==> config.mk <==
export PLATFORM = ihp-sg13g2
export DESIGN_NAME = wr_data_collector_flat
export DESIGN_NICKNAME = d
export VERILOG_FILES = /design/src/rtl/wr_data_collector_if.sv /design/src/rtl/wr_data_collector.sv /design/src/flat_wrapper.sv
export SDC_FILE = /design/constraint.sdc
export NUM_CORES = 1
export LEC_CHECK = 0
export BUFFER_PORTS_ARGS = -buffer_cell sg13g2_buf_2
export CAP_MARGIN = 15
export CORE_MARGIN = 20
export CORE_UTILIZATION = 35
export CTS_CLUSTER_SIZE = 8
export DETAILED_ROUTE_END_ITERATION = 10
export PLACE_DENSITY = 0.61
export SLEW_MARGIN = 30
export SYNTH_ARGS = -nofsm -noshare
export SYNTH_HDL_FRONTEND = slang
export SYNTH_SLANG_ARGS = --single-unit
==> constraint.sdc <==
create_clock -name clk -period 1.5 [get_ports clk]
set_clock_uncertainty 0.1 [all_clocks]
set_input_delay 0.15 -clock clk [delete_from_list [all_inputs] [get_ports clk]]
set_output_delay 0.15 -clock clk [all_outputs]
set_load 0.005 [all_outputs]
==> src/rtl/wr_data_collector_if.sv <==
`default_nettype none
// +--------------------------------------------------------------------------+
// | wr_data_collector_if : accelerator write port plus serialised byte stream |
// | Rev 1.0                                                                  |
// +--------------------------------------------------------------------------+
interface wr_data_collector_if #(
  parameter int DATA_W = 21
);
  logic              wr_req;
  logic [DATA_W-1:0] wr_data;
  logic [7:0]        out_byte;
  logic              out_valid;
  logic              out_ready;

  modport master (
    output wr_req,
    output wr_data,
    output out_ready,
    input  out_byte,
    input  out_valid
  );

  modport slave (
    input  wr_req,
    input  wr_data,
    input  out_ready,
    output out_byte,
    output out_valid
  );
endinterface
`default_nettype wire

==> src/rtl/wr_data_collector.sv <==
`default_nettype none
// +--------------------------------------------------------------------------+
// | wr_data_collector : captures accelerator words into a FIFO and emits each |
// | word as 3 bytes (LSB first) on a valid/ready stream. Rev 1.0              |
// +--------------------------------------------------------------------------+
module wr_data_collector #(
  parameter int DATA_W = 21,
  parameter int DEPTH  = 8,
  parameter int AW     = 3
) (
  input  logic                 clk,
  input  logic                 rst,
  wr_data_collector_if.slave   bus,
  input  logic                 acc_done,
  input  logic                 clr,
  output logic [AW:0]          level,
  output logic                 full,
  output logic                 empty,
  output logic                 overflow,
  output logic                 drained
);

  typedef enum logic [0:0] {
    IDLE = 1'b0,
    SEND = 1'b1
  } state_t;

  state_t            r_state;
  logic [DATA_W-1:0] r_mem [DEPTH];
  logic [AW-1:0]     r_wr_ptr;
  logic [AW-1:0]     r_rd_ptr;
  logic [AW:0]       r_level;
  logic [DATA_W-1:0] r_shreg;
  logic [1:0]        r_idx;
  logic              r_overflow;
  logic              r_done_seen;
  logic              r_drained;

  logic              w_empty;
  logic              w_full;
  logic              w_accept;
  logic              w_last;
  logic              w_pop;
  logic              w_push;
  logic              w_drain;
  logic [23:0]       w_ext;

  assign w_empty  = (r_level == '0);
  assign w_full   = (r_level == (AW+1)'(DEPTH));
  assign w_accept = (r_state == SEND) && bus.out_ready;
  assign w_last   = w_accept && (r_idx == 2'd2);
  // The FIFO head is only taken when the serialiser is free or just finishing.
  assign w_pop    = !w_empty && ((r_state == IDLE) || w_last);
  assign w_push   = bus.wr_req && (!w_full || w_pop);
  assign w_drain  = r_done_seen && w_empty && (r_state == IDLE) && !bus.wr_req;
  assign w_ext    = 24'(r_shreg);

  always_comb begin
    bus.out_byte = w_ext[7:0];
    case (r_idx)
      2'd1:    bus.out_byte = w_ext[15:8];
      2'd2:    bus.out_byte = w_ext[23:16];
      default: bus.out_byte = w_ext[7:0];
    endcase
  end

  assign bus.out_valid = (r_state == SEND);
  assign level         = r_level;
  assign full          = w_full;
  assign empty         = w_empty;
  assign overflow      = r_overflow;
  assign drained       = r_drained;

  // Storage has no reset; validity is tracked entirely by the pointers/level.
  always_ff @(posedge clk) begin
    if (w_push && !clr) begin
      r_mem[r_wr_ptr] <= bus.wr_data;
    end
  end

  always_ff @(posedge clk or negedge rst) begin
    if (!rst) begin
      r_state     <= IDLE;
      r_wr_ptr    <= '0;
      r_rd_ptr    <= '0;
      r_level     <= '0;
      r_shreg     <= '0;
      r_idx       <= 2'd0;
      r_overflow  <= 1'b0;
      r_done_seen <= 1'b0;
      r_drained   <= 1'b0;
    end else if (clr) begin
      r_state     <= IDLE;
      r_wr_ptr    <= '0;
      r_rd_ptr    <= '0;
      r_level     <= '0;
      r_idx       <= 2'd0;
      r_overflow  <= 1'b0;
      r_done_seen <= 1'b0;
      r_drained   <= 1'b0;
    end else begin
      if (w_push) begin
        r_wr_ptr <= r_wr_ptr + AW'(1);
      end
      if (w_pop) begin
        r_rd_ptr <= r_rd_ptr + AW'(1);
      end
      case ({w_push, w_pop})
        2'b10:   r_level <= r_level + (AW+1)'(1);
        2'b01:   r_level <= r_level - (AW+1)'(1);
        default: r_level <= r_level;
      endcase
      if (bus.wr_req && !w_push) begin
        r_overflow <= 1'b1;
      end

      case (r_state)
        IDLE: begin
          if (w_pop) begin
            r_shreg <= r_mem[r_rd_ptr];
            r_idx   <= 2'd0;
            r_state <= SEND;
          end
        end
        SEND: begin
          if (w_accept) begin
            if (r_idx != 2'd2) begin
              r_idx <= r_idx + 2'd1;
            end else if (w_pop) begin
              r_shreg <= r_mem[r_rd_ptr];
              r_idx   <= 2'd0;
            end else begin
              r_idx   <= 2'd0;
              r_state <= IDLE;
            end
          end
        end
        default: r_state <= IDLE;
      endcase

      r_drained <= w_drain;
      if (w_drain) begin
        r_done_seen <= 1'b0;
      end else if (acc_done) begin
        r_done_seen <= 1'b1;
      end
    end
  end

endmodule
`default_nettype wire

==> src/flat_wrapper.sv <==
// flat-port wrapper written by rule: the top's interface ports become plain ports
module wr_data_collector_flat 
#(
  parameter int DATA_W = 21,
  parameter int DEPTH  = 8,
  parameter int AW     = 3
)
  (clk, rst, acc_done, clr, level, full, empty, overflow, drained, bus_wr_req, bus_wr_data, bus_out_ready, bus_out_byte, bus_out_valid);
  wr_data_collector_if #(.DATA_W(DATA_W)) bus_i ();
  input  logic clk;
  input  logic rst;
  input  logic acc_done;
  input  logic clr;
  output logic [AW:0] level;
  output logic full;
  output logic empty;
  output logic overflow;
  output logic drained;
  input wire logic [$bits(bus_i.wr_req)-1:0] bus_wr_req;
  input wire logic [$bits(bus_i.wr_data)-1:0] bus_wr_data;
  input wire logic [$bits(bus_i.out_ready)-1:0] bus_out_ready;
  output wire logic [$bits(bus_i.out_byte)-1:0] bus_out_byte;
  output wire logic [$bits(bus_i.out_valid)-1:0] bus_out_valid;
  assign bus_i.wr_req = bus_wr_req;
  assign bus_i.wr_data = bus_wr_data;
  assign bus_i.out_ready = bus_out_ready;
  assign bus_out_byte = bus_i.out_byte;
  assign bus_out_valid = bus_i.out_valid;
  wr_data_collector #(.DATA_W(DATA_W), .DEPTH(DEPTH), .AW(AW)) u_core (.clk(clk), .rst(rst), .bus(bus_i), .acc_done(acc_done), .clr(clr), .level(level), .full(full), .empty(empty), .overflow(overflow), .drained(drained));
endmodule
==> flow_summary.json <==
{
  "worstSetupEndpointType": "register",
  "num_tap_cells": 0,
  "synth.avg_cell_area_um2": 26.80,
  "start_util": 0.3606,
  "max_clock_freq_ghz": 0.7029,
  "post_drt_wl_per_cell_um": 31.08,
  "hold_viol": 0,
  "vias": 5531,
  "ctsRootBufferMaster": "buf_8",
  "hp-class": "in -> reg",
  "status": "finished clean",
  "drt-metal2-wl_mm": 15.08,
  "cts_buffers": 31,
  "synthToLayoutAreaGrowth_pct": 20.40,
  "synth_ff_type": "dfrbpq_1",
  "cp.arrival_ns": 1.50,
  "fin_crit_ns": 1.423,
  "stdcell_area_mm2": 0.02143,
  "gp_congestion": 0.4691,
  "routed_wl_mm": 29.49,
  "drv_slew": 0,
  "cts.clk_slew.worst_paths_ns": 0.03,
  "grt.overflow.total": 0,
  "slew_headroom": 0.8917,
  "rows": 58,
  "grt.total_usage": 0.05565,
  "clk_latency_ns": 0.30,
  "cts.path.max_buffers": 3,
  "yosysWarnings": 1,
  "drv_cap": 0,
  "stdcell_count": 949,
  "peakVddDrop_mv": 23.74,
  "die_height_um": 265.5,
  "port_buffers": 43,
  "crit_fanout": 7,
  "cts_tree": "done",
  "grt_pass1_vias": 6245,
  "layout-drive-gt1-share": 0.1465,
  "min_period_over_period": 0.9485,
  "ys_types": 35,
  "dp_cells": 883,
  "crit_type": "reg -> reg",
  "timing.final.ws_setup_ns": 0.07727,
  "route.metal4.wl_um": 228,
  "hpwlAfterDp_mm": 21.68,
  "final_core_util": 0.4341,
  "drc": 0,
  "grt_max_degree": 9,
  "routed.top_layer": "Metal4",
  "p_leak_nw": 1911,
  "drt_iter0_markers": 187,
  "h-tree-depth": 2,
  "required_ns": 1.58,
  "n_antenna_cell": 0,
  "powerDensity_mw_per_mm2": 786.2,
  "grt_pass1_wl_mm": 44.96,
  "core-area_mm2": 0.04936,
  "synthCells": 664,
  "metal3_length_mm": 14.18,
  "layout.nets": 975,
  "grt_setup_unrepaired": "true",
  "cts.sinks": 205,
  "placed_cell_area_mm2": 0.01943,
  "antenna_found_initial": 0,
  "dieArea_mm2": 0.07048,
  "ios": 44,
  "die_w_um": 265.5,
  "drtPass1Iterations": 4,
  "ant_nets": 0,
  "synth_area_mm2": 0.01780,
  "dp_slack_ns": -0.1049,
  "vias_per_cell": 5.828,
  "yosysSeqAreaShare": 0.5643,
  "worst_pin_slew_ns": 0.2716,
  "drv_fanout": 0,
  "setup_viol": 0,
  "startpoint_type": "register",
  "synth_seq_cells": 205
}
==> layer usage <==
metal	up-vias	GRT usage
Metal1	3019	-
Metal2	2489	0.1277
Metal4	0	0
Metal5	-	0
Metal3	23	0.09757
==> critical path, stage by stage, from the launching register on <==
cell	delay, ns
dfrbpq_1	0.18
nor3_2	0.12
nand4_1	0.24
buf_2	0.17
nand4_1	0.10
buf_2	0.19
mux2_1	0.20
==> state kept, by name (all words and copies together), names as in the netlist <==
signal,flops
u_core.r_mem,168
u_core.r_idx,2
u_core.r_rd_ptr,3
u_core.r_wr_ptr,3
u_core.bus.out_valid,1
u_core.r_shreg,21
u_core.r_done_seen,1
u_core.level,4
u_core.drained,1
u_core.overflow,1
==> logic make-up (layout without fill, tap and decap cells) <==
group / after synthesis / count (layout) / share of synthesized area
mux: 262 / 262 / 0.3142
flops: 205 / 205 / 0.5643
buf+inv: 83 / 201 / 0.06005
simple gates: 76 / 76 / 0.04038
compound gates: 36 / 36 / 0.01977
other cells: 1 / 168 / 0.0004078
xor+xnor: 1 / 1 / 0.0008157
==> layout make-up <==
cell class,count,area (µm²)
repair buffers,161,2029
fillers,2778,27930
multi-input cells,375,6690
flip-flops and latches,205,10040
clock buffers,34,1412
tie cells,168,1219
inverters,6,32.66
==> final timing paths <==
path	depth (start not counted)	startpoint	end	slack (ns)
hold reg to reg	2	u_core.r_done_seen	u_core.drained	0.19
setup / recovery	6	u_core.level[2]	u_core.r_mem[5][11]	0.08
hold / removal	2	bus_wr_data[12]	u_core.r_mem[4][12]	0.02
setup reg to reg	6	u_core.level[2]	u_core.r_mem[5][11]	0.08
min in group asynchronous	2	rst	u_core.level[1]	0.38
max in group asynchronous	4	rst	u_core.r_shreg[0]	0.55
==> cells in the mapped netlist (all sizes together), types with 4 or more instances <==
master	n	area share
a21oi	17	0.0090
and2	5	0.0025
buf	77	0.058
dfrbpq	205	0.56
inv	6	0.0018
mux2	220	0.22
mux4	42	0.090
nand2	5	0.0020
nand2b	9	0.0046
nand3	4	0.0020
nand4	7	0.0043
nor2	17	0.0069
nor2b	12	0.0063
nor3	5	0.0030
o21ai	13	0.0066
==> what timing repair did <==
item                                   4_1_cts  5_1_grt
setup buffers                                6        4
resized for setup                           12       12
endpoints found under the hold margin      130        3
pin swaps                                    4        3
hold buffers                                21        1
setup endpoints to repair                   62       96
==> layout by cell type, fill, tap and decap left out, types with 17 or more instances in the layout <==
| master | n |
|---|---|
| nor2_1 | 17 |
| buf_2 | 58 |
| mux4_1 | 42 |
| tiehi | 168 |
| dfrbpq_1 | 204 |
| dlygate4sd3_1 | 22 |
| buf_1 | 43 |
| buf_8 | 30 |
| buf_16 | 30 |
| mux2_1 | 220 |
==> power by group <==
part / internal [W] / total (W) / switching (W)
Sequential: 0.00880 / 0.00920 / 0.000395
Clock: 0.00299 / 0.00456 / 0.00157
Combinational: 0.00192 / 0.00309 / 0.00116
Total: 0.0137 / 0.0168 / 0.00313
==> stage by stage <==
stage,setup TNS [ns],hold slack (ns),total power (W)
after floorplan,0,0.1470,0.01133
after global placement,-4.087,0.1796,0.01224
after detailed placement,-3.259,0.1908,0.01228
after CTS,0,0.001041,0.01694
after global routing,-0.3539,0.003701,0.01745
final,0,0.01813,0.01685
No activity file was read; power rests on OpenSTA's default activity.
